`src/rtl/i2s_receiver.sv`:
```
// i2s_receiver
// I2S slave receiver. BCLK, LRCLK and SDATA are oversampled by clk; no logic
// runs on BCLK. Standard I2S framing: LRCLK changes one bit before the MSB,
// so the bit sampled on the first rising BCLK edge with a new LRCLK is the
// LSB of the previous word. Each committed word raises a one-cycle strobe
// for its channel, and word_err rises with it when the bit count was wrong.
//
// Handshake: left_valid / right_valid are single-cycle strobes with no
// ready. data_left / data_right change on the same clk edge that raises the
// strobe and hold until the next commit on that channel, so the word may be
// taken while the strobe is high or at any later time. word_err is only
// ever high together with one of the two strobes.
module i2s_receiver #(
  parameter int DATA_WIDTH = 16
) (
  input  logic                  clk,
  input  logic                  rst,
  input  logic                  enable,
  input  logic                  BCLK,
  input  logic                  LRCLK,
  input  logic                  SDATA,
  output logic [DATA_WIDTH-1:0] data_left,
  output logic [DATA_WIDTH-1:0] data_right,
  output logic                  left_valid,
  output logic                  right_valid,
  output logic                  word_err,
  output logic                  RightNLeft,
  output logic [1:0]            dbg_state
);

  // Counter wide enough to hold DATA_WIDTH itself (saturation value).
  localparam int CW = $clog2(DATA_WIDTH + 1);

  typedef enum logic [1:0] {
    ST_IDLE  = 2'd0,
    ST_ALIGN = 2'd1,
    ST_RX    = 2'd2
  } state_t;

  state_t state_q, state_d;

  // Input conditioning flops.
  logic bclk_s1_q, bclk_s1_d;
  logic bclk_s2_q, bclk_s2_d;
  logic bclk_d_q, bclk_d_d;
  logic lrclk_s1_q, lrclk_s1_d;
  logic lrclk_s2_q, lrclk_s2_d;
  logic sdata_s1_q, sdata_s1_d;
  logic sdata_s2_q, sdata_s2_d;

  // Word assembly state.
  logic                  ws_prev_q, ws_prev_d;
  logic [CW-1:0]         cnt_q, cnt_d;
  logic [DATA_WIDTH-1:0] shreg_q, shreg_d;
  logic                  rnl_q, rnl_d;

  // Registered outputs.
  logic [DATA_WIDTH-1:0] data_left_q, data_left_d;
  logic [DATA_WIDTH-1:0] data_right_q, data_right_d;
  logic                  left_valid_q, left_valid_d;
  logic                  right_valid_q, right_valid_d;
  logic                  word_err_q, word_err_d;

  // Decoded stream events.
  logic                  bit_tick;
  logic                  ws;
  logic                  bit_in;
  logic                  ws_change;
  logic [DATA_WIDTH-1:0] shreg_ins;

  // Rising edge of synchronized BCLK marks one serial bit; LRCLK and SDATA
  // are taken from their own synchronizers on that cycle.
  always_comb begin
    bit_tick  = bclk_s2_q & ~bclk_d_q;
    ws        = lrclk_s2_q;
    bit_in    = sdata_s2_q;
    ws_change = bit_tick & (ws != ws_prev_q);
  end

  // Synchronizer chains and BCLK edge-detect delay.
  always_comb begin
    bclk_s1_d  = BCLK;
    bclk_s2_d  = bclk_s1_q;
    bclk_d_d   = bclk_s2_q;
    lrclk_s1_d = LRCLK;
    lrclk_s2_d = lrclk_s1_q;
    sdata_s1_d = SDATA;
    sdata_s2_d = sdata_s1_q;
  end

  // FSM state register.
  always_ff @(posedge clk) begin
    if (rst) begin
      state_q <= ST_IDLE;
    end else begin
      state_q <= state_d;
    end
  end

  // FSM next-state: enable low always falls back to IDLE; alignment waits
  // for the first word boundary seen after enable.
  always_comb begin
    state_d = state_q;
    case (state_q)
      ST_IDLE: begin
        if (enable) state_d = ST_ALIGN;
      end
      ST_ALIGN: begin
        if (!enable)        state_d = ST_IDLE;
        else if (ws_change) state_d = ST_RX;
      end
      ST_RX: begin
        if (!enable) state_d = ST_IDLE;
      end
      default: state_d = ST_IDLE;
    endcase
  end

  // FSM outputs: channel indicator is only meaningful while receiving.
  always_comb begin
    RightNLeft = (state_q == ST_RX) ? rnl_q : 1'b0;
    dbg_state  = state_q;
  end

  // Current word with the present bit inserted at its MSB-first position;
  // bits beyond DATA_WIDTH fall off because no index matches.
  always_comb begin
    shreg_ins = shreg_q;
    for (int i = 0; i < DATA_WIDTH; i++) begin
      if (cnt_q == CW'(DATA_WIDTH - 1 - i)) shreg_ins[i] = bit_in;
    end
  end

  // Word assembly and commit datapath.
  always_comb begin
    ws_prev_d     = ws_prev_q;
    cnt_d         = cnt_q;
    shreg_d       = shreg_q;
    rnl_d         = rnl_q;
    data_left_d   = data_left_q;
    data_right_d  = data_right_q;
    left_valid_d  = 1'b0;
    right_valid_d = 1'b0;
    word_err_d    = 1'b0;

    // ws_prev follows the sampled word select in every state.
    if (bit_tick) ws_prev_d = ws;

    if (enable && state_q == ST_ALIGN && ws_change) begin
      // Boundary found: the in-flight partial word is thrown away.
      cnt_d   = '0;
      shreg_d = '0;
      rnl_d   = ws;
    end else if (enable && state_q == ST_RX && bit_tick) begin
      if (ws_change) begin
        // Final bit of the ws_prev word: commit it, then start afresh.
        if (ws_prev_q) begin
          data_right_d  = shreg_ins;
          right_valid_d = 1'b1;
        end else begin
          data_left_d  = shreg_ins;
          left_valid_d = 1'b1;
        end
        // Final count is cnt_q + 1 (unsaturated); only DATA_WIDTH is clean.
        word_err_d = (cnt_q != CW'(DATA_WIDTH - 1));
        cnt_d      = '0;
        shreg_d    = '0;
        rnl_d      = ws;
      end else begin
        shreg_d = shreg_ins;
        if (cnt_q < CW'(DATA_WIDTH)) cnt_d = cnt_q + CW'(1);
      end
    end
  end

  // Datapath registers; reset overrides any commit in flight.
  always_ff @(posedge clk) begin
    if (rst) begin
      bclk_s1_q     <= 1'b0;
      bclk_s2_q     <= 1'b0;
      bclk_d_q      <= 1'b0;
      lrclk_s1_q    <= 1'b0;
      lrclk_s2_q    <= 1'b0;
      sdata_s1_q    <= 1'b0;
      sdata_s2_q    <= 1'b0;
      ws_prev_q     <= 1'b0;
      cnt_q         <= '0;
      shreg_q       <= '0;
      rnl_q         <= 1'b0;
      data_left_q   <= '0;
      data_right_q  <= '0;
      left_valid_q  <= 1'b0;
      right_valid_q <= 1'b0;
      word_err_q    <= 1'b0;
    end else begin
      bclk_s1_q     <= bclk_s1_d;
      bclk_s2_q     <= bclk_s2_d;
      bclk_d_q      <= bclk_d_d;
      lrclk_s1_q    <= lrclk_s1_d;
      lrclk_s2_q    <= lrclk_s2_d;
      sdata_s1_q    <= sdata_s1_d;
      sdata_s2_q    <= sdata_s2_d;
      ws_prev_q     <= ws_prev_d;
      cnt_q         <= cnt_d;
      shreg_q       <= shreg_d;
      rnl_q         <= rnl_d;
      data_left_q   <= data_left_d;
      data_right_q  <= data_right_d;
      left_valid_q  <= left_valid_d;
      right_valid_q <= right_valid_d;
      word_err_q    <= word_err_d;
    end
  end

  // Drive ports straight from their registers.
  always_comb begin
    data_left   = data_left_q;
    data_right  = data_right_q;
    left_valid  = left_valid_q;
    right_valid = right_valid_q;
    word_err    = word_err_q;
  end

endmodule

```
`config.mk`:
```
export PLATFORM = ihp-sg13g2
export DESIGN_NAME = i2s_receiver
export DESIGN_NICKNAME = d
export VERILOG_FILES = /design/src/rtl/i2s_receiver.sv
export SDC_FILE = /design/constraint.sdc
export NUM_CORES = 1
export LEC_CHECK = 0
export ABC_AREA = 0
export BUFFER_PORTS_ARGS = -buffer_cell sg13g2_buf_2
export CORE_AREA = 20 20 154 157
export CTS_BUF_LIST = sg13g2_buf_4 sg13g2_buf_8
export DETAILED_ROUTE_END_ITERATION = 12
export DIE_AREA = 0 0 174 177
export GPL_TIMING_DRIVEN = 0
export PLACE_DENSITY = 0.62
export RECOVER_POWER = 50
export SYNTH_ARGS = -nofsm -noshare
export SYNTH_HDL_FRONTEND = slang
export SYNTH_SLANG_ARGS = --single-unit
```
`constraint.sdc`:
```
create_clock -name clk -period 1.3 [get_ports clk]
set_clock_uncertainty 0.2 [all_clocks]
set_input_delay 0.325 -clock clk [delete_from_list [all_inputs] [get_ports clk]]
set_output_delay 0.325 -clock clk [all_outputs]
set_load 0.01 [all_outputs]
```
* After elaboration in Yosys (flattened, before gate mapping)
Index checks and enable logic that the tools add are counted.
** Storage, ports and cells
- Bits in registers :: 67
- Bits of input ports :: 6
- Logic and storage cells :: 94
- Output and inout port bits :: 38
** Cells by class
- Order comparisons :: 1
- Eq/ne operators :: 22
- Add/subtract/negate cells :: 1
- Bitwise gates (word level) :: 7
- Muxes and demuxes :: 30
- Reductions and logical operators :: 16
** Operator list (count)
- 5-bit by 4-bit equality test with 1-bit output, second input constant :: 8
- 1-bit 2-to-1 mux :: 22
- 5-bit by 3-bit equality test with 1-bit output, second input constant :: 4
- 16-bit 2-to-1 mux :: 1
- 5-bit by 2-bit equality test with 1-bit output, second input constant :: 2
- 5-bit 2-to-1 mux :: 2
- 2-bit 2-to-1 mux :: 4
- 4-bit AND reduction :: 2
- 2-bit one-hot mux with 3 select lines :: 1
- 2-bit nonzero test :: 3
- 5-bit by 1-bit adder with 5-bit output, second input constant :: 1
- 5-bit by 1-bit equality test with 1-bit output, second input constant :: 1
- 5-bit zero test :: 1
- 5-bit < comparator, second input constant :: 1
- 5-bit by 4-bit != test with 1-bit output, second input constant :: 1
- 1-bit inverter :: 5
- 1-bit logical AND :: 4
- 2-bit != test, second input constant :: 2
- 2-bit AND reduction :: 2
- 4-bit OR reduction :: 1
- 3-bit != test, second input constant :: 1
- 3-bit AND reduction :: 1
- 1-bit AND :: 2
- 2-bit by 1-bit equality test with 1-bit output, second input constant :: 1
- 4 further kinds :: 4

* Logic depth before layout (Yosys ltp)
Gate-level depths: netlist of the first run.
- Depth after elaboration :: 6
- Depth in mapped cells :: 7
- Mapped depth without buffers :: 4

* Worst setup path after synthesis of the first run
OpenSTA, ideal clock, no wires.
- Path kind :: in2reg
- Start point :: input port enable
- End point :: register shreg_q[6]
- Data required time :: 974 ps
- Stages :: 6
- Arrival time :: 1122 ps
- Path buffers :: 2
- Slack :: -148 ps
- Library setup time :: 126 ps
- Cells stage by stage :: nand3b_1 > buf_4 > nor4_2 > buf_8 > nand4_1 > a21oi_1
** Between the ends
- Word-level cells in the longest chain between the ends :: 3
- Elaborated cells between the ends (all ways) :: 5
- Classes of those cells :: 5 x reduce/logical
** RTL lines
- from (decl) :: RTL line 18 : input logic enable,
- 1-bit logical AND (2 in a row) :: RTL line 149 : if (enable && state_q == ST_ALIGN && ws_change) begin
- 2-bit OR reduction (no source line)
- to (signal assigned) :: RTL line 205 : shreg_q <= shreg_d;
- to (decl) :: RTL line 54 : logic [DATA_WIDTH-1:0] shreg_q, shreg_d;
Parallel ways exist; a longest one is shown, timed or not.
A chain may end at the register's enable or synchronous reset.

* Worst setup path after layout of the first run
- Start point :: register bclk_d_q
- End point :: register shreg_q[15]
** Between the ends
- Word-level cells in the longest chain between the ends :: 5
- Elaborated cells between the ends (all ways) :: 7
- Classes of those cells :: 1 x mux; 3 x bitwise; 3 x reduce/logical
** RTL lines
- from (decl) :: RTL line 45 : logic bclk_d_q, bclk_d_d;
- from (signal assigned) :: RTL line 198 : bclk_d_q <= bclk_d_d;
- 1-bit inverter (*) :: RTL line 74 : bit_tick = bclk_s2_q & ~bclk_d_q;
- 1-bit AND (*) :: RTL line 74
- 1-bit AND :: RTL line 77 : ws_change = bit_tick & (ws != ws_prev_q);
- 1-bit logical AND :: RTL line 149
- 2-bit OR reduction (no source line)
Mark *: on every way between the ends. The rest lies on a longest branch, timed or not.

==> Implementation_results.wiki, run 1 <==
{| class="wikitable"
! Metric !! Value
|-
| Result of the run || complete, but fails checks
|-
| Violated checks || fanout limit, setup timing
|-
| Final GP Congestion || approximately 0.52
|-
| Total CTS buffers || 17
|-
| Vertical die dimension || approximately 180 µm
|-
| Gate Count Post-Synth || roughly 380
|-
| Initial antenna violation count || 0
|-
| First-pass iteration count of the detailed router || 4
|-
| Leak Pwr || just over 600 nW
|-
| Number of global-route vias before repair || ~3300
|-
| Kind of start point of the critical path || flop
|-
| Worst vdd ir || between 9 and 10 mV
|-
| Cell with the most instances after synthesis || sg13g2_dfrbpq_1
|-
| Largest net degree at the start of global routing || 17
|-
| H-tree depth || 4
|-
| Clock root buffer || sg13g2_buf_4
|-
| Die Width || 174 µm
|-
| Rel. slew slack || between 80 and 90%
|-
| DR WL/cell || between 20 and 30 µm
|-
| Count of clock tree sinks || 67
|-
| Post-Layout Cell Count || just under 600
|-
| Post-detailed-route via-to-cell ratio || roughly 5.8
|-
| Min Clock Period, post-route || 1420 ps
|-
| Worst-Margin Slew || 348 ps
|-
| Count of cell types in the netlist || 34
|-
| Worst path setup slack after routing || -118 ps
|-
| Pwr Total || about 4.5 mW
|-
| Classification of the worst-slack hold path || flop to flop
|-
| I/O pin count || 44
|-
| Detailed Route Iter0 Violations || ~230
|-
| Detailed Place HPWL || around 11000 µm
|-
| Final period utilization || 109%
|-
| Final-report hold violation count || 0
|-
| Arrival time of the worst setup path || 1430 ps
|-
| Post-route DRC violation count || 0
|-
| Maximum clock insertion buffer count || 2
|-
| Sequential cell area fraction in the yosys report || between 50 and 60%
|-
| DR vias || around 3400
|-
| Main synth FF type || sg13g2_dfrbpq_1
|-
| Leftover overflow at the end of global routing || 0
|-
| Ratio of cells with drive above 1 in the final layout || a little over a quarter
|-
| F_max || 705 MHz
|-
| Number of rows in the core area || 35
|-
| Worst-path maximum fanout || 8
|-
| Unrepaired setup endpoints after global routing || true
|-
| Wire length of the first global-routing pass || roughly 23000 µm
|-
| Clk slew on worst S/H paths || ~40 ps
|-
| Portion of synthesized cell area occupied by the leading cell type || approximately 53%
|-
| Number of well taps || 0
|-
| Number of storage elements in the synthesis netlist || between 60 and 70
|-
| Diodes inserted || 0
|-
| Initial Util || about a third
|-
| Full die area || 30800 µm²
|-
| Category of the critical setup timing path || flop to flop
|-
| Clock latency of the later-clocked register in the worst-skew pair || approximately 340 ps
|-
| Ratio of total power to cell area || approximately 490 nW/µm²
|-
| Standard cell core area || roughly 18000 µm²
|-
| # Max-Cap Violations || 0
|-
| Overall fraction of global-route tracks in use || about 6.7%
|-
| Clock tree from TritonCTS || done
|-
| Category of the worst setup path capture point || flop
|-
| Count of final setup violators || approximately 50
|-
| Pins over their slew limit || 0
|-
| Number of max-fanout violations in the final report || 1
|-
| Worst Hold Slack || between 50 and 60 ps
|-
| Synthesis warning total || 1
|-
| P&R area growth vs syn || 48.2%
|-
| Area leader, netlist || sg13g2_dfrbpq_1
|-
| Post-layout net count || approximately 590
|-
| Post-synthesis average cell area || approximately 16 µm²
|-
| Number of routed nets with antenna violations || 0
|-
| CP Data Required Time || 1310 ps
|-
| Fill cell total of the finished layout || 970
|-
| Number of port buffers || 43
|-
| Total wire length || around 15000 µm
|-
| Most numerous cell types in the synthesized netlist || sg13g2_dfrbpq_1 (67), sg13g2_a21oi_1 (56), sg13g2_o21ai_1 (47), sg13g2_buf_1 (24), sg13g2_nor2_1 (21)
|-
| Most area-consuming cells after synthesis || sg13g2_dfrbpq_1 (53%), sg13g2_a21oi_1 (8.2%), sg13g2_o21ai_1 (6.9%)
|-
| Number of instances in the placed design || about 520
|-
| Mapped cell area || 6170 µm²
|}
## per-layer routing
| layer | track usage [%] | part of all wire [%] | wire [µm] |
|---|---|---|---|
| Metal3 | 9.80 | 41 | 6200 |
| Metal2 | 18.0 | 53 | 7990 |
| Metal4 | 0.0299 | 5.8 | 877 |
| Metal5 | 0 | 0 | 0 |
## where the power goes
| group | switching, mW | internal, mW |
|---|---|---|
| Sequential | 0.00309 | 2.80 |
| Clock | 0.624 | 0.957 |
| Combinational | 0.0804 | 0.0507 |
## placed cells by master (no fill, tap or decap), types with 3 or more instances in the layout
master,netlist,layout
sg13g2_buf_4,1,7
sg13g2_nand2_1,10,8
sg13g2_buf_1,24,47
sg13g2_dfrbpq_2,0,7
sg13g2_or2_1,4,4
sg13g2_nand4_1,11,11
sg13g2_buf_16,0,12
sg13g2_nand3_1,17,17
sg13g2_a21o_1,5,5
sg13g2_and3_1,4,4
sg13g2_nor2b_1,16,15
sg13g2_and2_1,9,9
sg13g2_a22oi_1,11,11
sg13g2_mux2_1,6,6
sg13g2_buf_8,1,37
sg13g2_dlygate4sd3_1,0,5
sg13g2_nor2_2,1,5
sg13g2_dfrbpq_1,67,60
sg13g2_buf_2,5,60
sg13g2_a21oi_1,56,49
sg13g2_nor2_1,21,17
sg13g2_nor3_2,3,15
sg13g2_a21oi_2,0,7
sg13g2_nand2b_1,11,9
sg13g2_o21ai_1,47,47
sg13g2_inv_1,16,29
sg13g2_tiehi,1,67
sg13g2_nor3_1,15,3
## registers in the layout, summed over array words and instances (netlist names), 2 cells and up
name        flops
dbg_state       2
cnt_q           5
shreg_q        16
data_left      16
data_right     16
## worst max-delay path: stages, from the launching register on
cell	delay [ps]
sg13g2_dfrbpq_1	170
sg13g2_nand3b_1	120
sg13g2_buf_4	110
sg13g2_buf_8	80
sg13g2_nor4_2	210
sg13g2_buf_8	140
sg13g2_buf_16	70
sg13g2_buf_1	70
sg13g2_nand2b_1	70
sg13g2_a21oi_2	60
## cells by family after synthesis
group	after synthesis	share of synthesized area, %
flops	67	53.2
compound gates	120	18.4
simple gates	132	20.1
buf+inv	48	5.71
mux	6	1.77
xor+xnor	3	0.706
other cells	1	0.118
## layout make-up
class	count	area [µm²]	share of cell area, %
buffer	23	386	4.23
clock buffer	17	392	4.29
clock inverter	13	70.8	0.774
inverter	17	98.0	1.07
multi-input combinational	261	2700	29.6
sequential	67	3290	36.1
tie	67	486	5.32
timing repair buffer	128	1710	18.7
## final timing paths
kind,startpoint,to,slack (ps),cells past startpoint
max,bclk_d_q,shreg_q[15],-120,9
min,lrclk_s1_q,lrclk_s2_q,60,1
max reg2reg,bclk_d_q,shreg_q[15],-120,9
min reg2reg,lrclk_s1_q,lrclk_s2_q,60,1
## repair_timing
action                                  4_1_cts  5_1_grt
endpoints found under the hold margin         8        0
hold buffers                                  5        0
resized for setup                           118       28
setup buffers                                40       11
pin swaps                                    29       13
endpoints found under the setup margin       56       59
## stage by stage
step                      setup slack (ps)  util, %  setup TNS, ps  cell area [µm²]
final                                 -118     51.8          -3190             9140
after global routing                  -215     51.8          -7300             9140
after CTS                             -118     50.3          -2800             8890
after detailed placement              -754     41.4         -25820             7300
after global placement                -385     40.1         -16300             7070
after floorplan                       -138        -          -1180             6680
Power figures use the tool's default switching activity.
==> inputs of run 2 (changes only) <==
CORE_AREA = 20 20 170 143   (was 20 20 154 157)
DIE_AREA = 0 0 190 163   (was 0 0 174 177)
GPL_TIMING_DRIVEN = not set   (was 0)
==> run 2 against run 1 <==
Compared with the run above:
- the flow finishes with violations (fanout limit)
- register-to-register slack better by 120 ps
- critical path depth is 1 lower
- cell count is 1.9% lower
- clock power hardly changed
- maximum frequency is 9.7% higher
- largest cell class unchanged
- highest routed layer unchanged
==> Implementation_results.wiki, run 2 (same netlist as run 1, synthesis figures left out) <==
{| class="wikitable"
! Metric !! Value
|-
| Post-route DRC violation count || 0
|-
| Rel. slew slack || 91.5%
|-
| Count of final setup violators || 0
|-
| Clock latency of the later-clocked register in the worst-skew pair || between 200 and 250 ps
|-
| Clock root buffer || sg13g2_buf_8
|-
| Category of the critical setup timing path || flop to flop
|-
| Number of max-fanout violations in the final report || 1
|-
| Critical-path cell list || nand3b_1 -> buf_4 -> buf_4 -> nor3_2 -> buf_8 -> buf_16 -> nand3_1 -> nor2b_1
|-
| Leftover overflow at the end of global routing || 0
|-
| Classification of the worst-slack hold path || input port to flop
|-
| Total wire length || ~14000 µm
|-
| Worst-Margin Slew || about 210 ps
|-
| Routed length on Metal2 || around 6300 µm
|-
| Worst hold path stage count || 2
|-
| H-tree depth || 4
|-
| Maximum clock insertion buffer count || 2
|-
| Number of rows in the core area || 31
|-
| Vertical die dimension || between 150 and 200 µm
|-
| Post-layout net count || between 500 and 600
|-
| Initial Util || about a third
|-
| Number of port buffers || between 40 and 50
|-
| Cell at the slowest stage of the critical path || sg13g2_dfrbpq_1
|-
| Detailed Route Iter0 Violations || ~170
|-
| Total CTS buffers || 17
|-
| Number of instances in the placed design || 540
|-
| Ratio of total power to cell area || around 550 nW/µm²
|-
| Pins over their slew limit || 0
|-
| CP Data Required Time || 1210 ps
|-
| Kind of start point of the critical path || flop
|-
| Unrepaired setup endpoints after global routing || true
|-
| Worst path setup slack after routing || between 7 and 8 ps
|-
| Clk slew on worst S/H paths || 30 ps
|-
| Wire length of the first global-routing pass || 21300 µm
|-
| Critical path's most frequent cell || sg13g2_buf_4
|-
| Standard cell core area || ~18000 µm²
|-
| Violated checks || fanout limit
|-
| Post-Layout Cell Count || just under 600
|-
| Post-detailed-route via-to-cell ratio || about 5.5
|-
| Routed length on Metal3 || between 6000 and 7000 µm
|-
| F_max || 774 MHz
|-
| CP Buf/Inv Count || 4
|-
| Overall fraction of global-route tracks in use || between 6 and 7%
|-
| Largest stage delay, worst path || around 180 ps
|-
| DR WL/cell || around 23 µm
|-
| Number of global-route vias before repair || 3379
|-
| DR vias || between 3000 and 4000
|-
| Count of clock tree sinks || 67
|-
| Most used cells in the layout excluding fill and tap cells || sg13g2_buf_1 (76), sg13g2_tiehi (67), sg13g2_dfrbpq_1 (62), sg13g2_a21oi_1 (56), sg13g2_o21ai_1 (47)
|-
| Number of well taps || 0
|-
| First-pass iteration count of the detailed router || 4
|-
| Worst reg-to-reg path cell count || 8
|-
| Final Instance Area || roughly 8300 µm²
|-
| Worst-path maximum fanout || 8
|-
| Min Clock Period, post-route || approximately 1300 ps
|-
| Diodes inserted || 0
|-
| I/O pin count || 44
|-
| Metal4 WL post-DR || between 400 and 500 µm
|-
| Stages on the worst setup path || 8
|-
| Ratio of cells with drive above 1 in the final layout || approximately 18%
|-
| Category of the worst setup path capture point || flop
|-
| Delay-heaviest family, CP || simple AND/OR/NAND/NOR gates
|-
| Worst Hold Slack || approximately 50 ps
|-
| Clock tree from TritonCTS || done
|-
| Result of the run || complete, but fails checks
|-
| Detailed Place HPWL || 10400 µm
|-
| Largest net degree at the start of global routing || 17
|-
| Highest metal used || Metal4
|-
| Die Width || between 150 and 200 µm
|-
| Initial antenna violation count || 0
|-
| Worst vdd ir || roughly 6.6 mV
|-
| # Max-Cap Violations || 0
|-
| Area of placed instances || ~7600 µm²
|-
| Leak Pwr || ~620 nW
|-
| Post-placement worst setup slack || -191 ps
|-
| P&R area growth vs syn || 34.4%
|-
| Most frequent standard cell in the layout excluding fill and tap cells || sg13g2_buf_1
|-
| Final GP Congestion || 0.496
|-
| Number of routed nets with antenna violations || 0
|-
| Final-report hold violation count || 0
|-
| Full die area || approximately 31000 µm²
|-
| Arrival time of the worst setup path || approximately 1200 ps
|-
| Final period utilization || 99.4%
|}
-- run 2: cell count changes in the layout (fill, tap and decap cells not counted), moves of 5 or more --
cell                  before  now
sg13g2_a21oi_1            49   56
sg13g2_a21oi_2             7    0
sg13g2_buf_1              47   76
sg13g2_buf_16             12    1
sg13g2_buf_2              60   46
sg13g2_buf_8              37   28
sg13g2_dlygate4sd3_1       5    0
sg13g2_nor3_1              3   12
sg13g2_nor3_2             15    6
-- run 2: layer usage --
layer | global-route usage, % | vias to the layer above
Metal5 | 0 | -
Metal3 | 10.9 | 61
Metal1 | - | 1713
Metal2 | 13.6 | 1447
Metal4 | 0 | 0
-- run 2: power by group --
group	total (mW)	internal, mW	switching, mW
clock	1.60	0.980	0.622
sequential	2.81	2.80	0.00465
combinational	0.110	0.0394	0.0703
total	4.52	3.82	0.697
-- run 2: metrics by stage --
stage | TNS [ps] | power [mW] | utilization, %
finish | 0 | 4.52 | 47.2
global route | -418 | 4.65 | 47.2
CTS | 0 | 4.55 | 46.5
detailed placement | -5940 | 2.94 | 43.6
global placement | -5200 | 2.93 | 43.5
floorplan | -1180 | 2.89 | -
-- run 2: final timing paths --
| path | end | slack (ps) | start |
|---|---|---|---|
| worst max-delay path | data_right[1] | 7 | bclk_d_q |
| worst min-delay path | lrclk_s1_q | 50 | LRCLK |
| worst max register to register | data_right[1] | 7 | bclk_d_q |
| worst min register to register | bit_in | 60 | sdata_s1_q |
-- run 2: layout make-up --
| class | count | area, µm² |
|---|---|---|
| Fill cell | 1069 | 9260 |
| Sequential cell | 67 | 3290 |
| Multi-Input combinational cell | 261 | 2590 |
| Timing Repair Buffer | 140 | 1360 |
| Tie cell | 67 | 486 |
| Clock buffer | 17 | 401 |
| Inverter | 17 | 94.3 |
| Clock inverter | 13 | 70.8 |
-- run 2: timing repair --
action | CTS | global route
setup endpoints to repair | 25 | 49
pin swaps | 2 | 5
setup buffers | 3 | 9
cloned | 0 | 0
hold buffers | 0 | 0
gates resized for setup | 7 | 25
==> inputs of run 3 (changes only) <==
SETUP_SLACK_MARGIN = 0.4   (was not set)
==> run 3 against run 2 <==
Compared with the run above:
- the flow still finishes with violations (fanout limit)
- cell count up 12%
- power up 0.92%
- non-clock buffer count up 66
- global-route usage up 0.17 points
- sequential cell count unchanged
- critical endpoint is now shreg_q[12]
- largest cell class unchanged
- largest power group unchanged
==> Implementation_results.wiki, run 3 (same netlist as run 1, synthesis figures left out) <==
{| class="wikitable"
! Metric !! Value
|-
| Result of the run || complete, but fails checks
|-
| Violated checks || fanout limit
|-
| Most frequent standard cell in the layout excluding fill and tap cells || sg13g2_buf_1
|-
| CP Data Required Time || between 1000 and 1500 ps
|-
| Die Width || roughly 190 µm
|-
| Number of global-route vias before repair || 3495
|-
| Number of routed nets with antenna violations || 0
|-
| Count of final setup violators || 0
|-
| Category of the critical setup timing path || flop to flop
|-
| Unrepaired setup endpoints after global routing || true
|-
| F_max || 772 MHz
|-
| Most used cells in the layout excluding fill and tap cells || sg13g2_buf_1 (123), sg13g2_tiehi (67), sg13g2_buf_8 (63), sg13g2_dfrbpq_1 (53), sg13g2_o21ai_1 (47)
|-
| Full die area || 31000 µm²
|-
| Worst vdd ir || 9.23 mV
|-
| Hold-fix buffers, CTS || 0
|-
| Initial Util || 35.1%
|-
| Cell at the slowest stage of the critical path || sg13g2_or2_2
|-
| Net Sw Frac || between 15 and 20%
|-
| Detailed Route Iter0 Violations || approximately 140
|-
| Proportion of power drawn by flip-flops and latches || around three fifths
|-
| Ratio of total power to cell area || ~470 nW/µm²
|-
| Routed length on Metal2 || just over 8000 µm
|-
| Category of the worst setup path capture point || flop
|-
| I/O pin count || 44
|-
| Hold path startpoint || BCLK
|-
| Standard cell core area || about 18000 µm²
|-
| Diodes inserted || 0
|-
| Setup TNS || 0 ps
|-
| Min Clock Period, post-route || 1300 ps
|-
| Critical-path cell list || nand2b_2 -> buf_4 -> buf_2 -> or2_2 -> buf_8 -> o21ai_1 -> a21oi_1
|-
| Total wire length || about 15000 µm
|-
| Wire length of the first global-routing pass || 21900 µm
|-
| Ratio of cells with drive above 1 in the final layout || 24.9%
|-
| Number of port buffers || 43
|-
| Metal4 WL post-DR || roughly 270 µm
|-
| Clock latency of the later-clocked register in the worst-skew pair || 230 ps
|-
| Net Sw Power || just over 700 µW
|-
| Post-detailed-route via-to-cell ratio || about 5.2
|-
| Kind of start point of the critical path || flop
|-
| Part of the power in combinational logic || around 3.2%
|-
| Util after Layout || around 55%
|-
| Clock tree from TritonCTS || done
|-
| Leak Pwr || roughly 570 nW
|-
| Post-route DRC violation count || 0
|-
| Clock root buffer || sg13g2_buf_8
|-
| Post-layout net count || between 600 and 700
|-
| Worst Hold Slack || about 45 ps
|-
| Initial antenna violation count || 0
|-
| DR WL/cell || 22.5 µm
|-
| # Max-Cap Violations || 0
|-
| Routed length on Metal3 || about 6300 µm
|-
| Pins over their slew limit || 0
|-
| First-pass iteration count of the detailed router || 4
|-
| Final GP Congestion || 0.500
|-
| Maximum clock insertion buffer count || 2
|-
| Internal power consumption || just under 4 mW
|-
| Detailed Place HPWL || around 10000 µm
|-
| Final period utilization || between 90 and 100%
|-
| Fill cell total of the finished layout || between 900 and 1000
|-
| Number of max-fanout violations in the final report || 1
|-
| Clk slew on worst S/H paths || approximately 30 ps
|-
| Total CTS buffers || 17
|-
| Largest stage delay, worst path || 190 ps
|-
| Classification of the worst-slack hold path || input port to flop
|-
| Clk pwr share || around a third
|-
| Number of rows in the core area || 31
|-
| Worst-path maximum fanout || 5
|-
| Leftover overflow at the end of global routing || 0
|-
| Final-report hold violation count || 0
|-
| Count of clock tree sinks || between 60 and 70
|-
| Overall fraction of global-route tracks in use || approximately 6.2%
|-
| Worst-Margin Slew || roughly 220 ps
|-
| Arrival time of the worst setup path || 1200 ps
|-
| Number of well taps || 0
|-
| R2r startpoint || dbg_state[0]
|-
| Rel. slew slack || about nine tenths
|-
| DR vias || between 3000 and 4000
|-
| H-tree depth || 4
|-
| P&R area growth vs syn || 56.4%
|-
| Pwr Total || 4.56 mW
|-
| Vertical die dimension || 163 µm
|-
| Worst setup path start || dbg_state[0]
|-
| Largest net degree at the start of global routing || 17
|}
## run 3: cell type report
| cell class | count | area (µm²) | area share (%) |
|---|---|---|---|
| Timing Repair Buffer | 206 | 2520 | 26.1 |
| Multi-Input combinational cell | 261 | 2750 | 28.5 |
| Tie cell | 67 | 486 | 5.04 |
| Clock inverter | 15 | 81.6 | 0.847 |
| Inverter | 17 | 94.3 | 0.978 |
| Clock buffer | 17 | 401 | 4.16 |
| Sequential cell | 67 | 3310 | 34.3 |
## run 3: path summary, 6_finish.rpt
kind | end | cells past startpoint | slack (ps)
hold reg to reg | bclk_d_d | 1 | 60
hold / removal | bclk_s1_q | 2 | 50
setup reg to reg | shreg_q[12] | 7 | 4
setup / recovery | shreg_q[12] | 7 | 4
## run 3: routing by layer
metal	share of wire, %	global-route usage [%]	vias up
Metal5	0	0	-
Metal4	1.8	0	0
Metal3	43	10.4	64
Metal2	55	15.0	1494
Metal1	-	-	1853
## run 3: repair_timing
item | CTS | global route
setup buffers | 52 | 22
pin swaps | 27 | 26
hold endpoints to repair | 0 | 0
setup endpoints to repair | 97 | 99
gates resized for setup | 84 | 43
## run 3: power by group through the flow
stage | sequential (mW) | combinational, mW | clock (mW)
3_5_place_dp | 2.83 | 0.108 | 0
5_1_grt | 2.81 | 0.159 | 1.74
2_1_floorplan | 2.83 | 0.0636 | 0
4_1_cts | 2.81 | 0.134 | 1.64
6_report | 2.81 | 0.145 | 1.61
3_3_place_gp | 2.83 | 0.107 | 0
## run 3: per-stage QoR
| stage | instances | cell area [µm²] | setup WS (ps) |
|---|---|---|---|
| finish | 650 | 9650 | 4.07 |
| detailed placement | 544 | 7720 | -169 |
| floorplan | 443 | 6770 | -138 |
| CTS | 628 | 9260 | 13.7 |
| global route | 650 | 9650 | -36.0 |
| global placement | 544 | 7720 | -144 |
## run 3: critical path, delay by kind of cell (launching register included)
kind                   cells  cell delay (ps)
AO/OA/AOI/OAI              2              200
flip-flops                 1              180
AND/OR/NAND/NOR            2              300
buffers and inverters      3              290
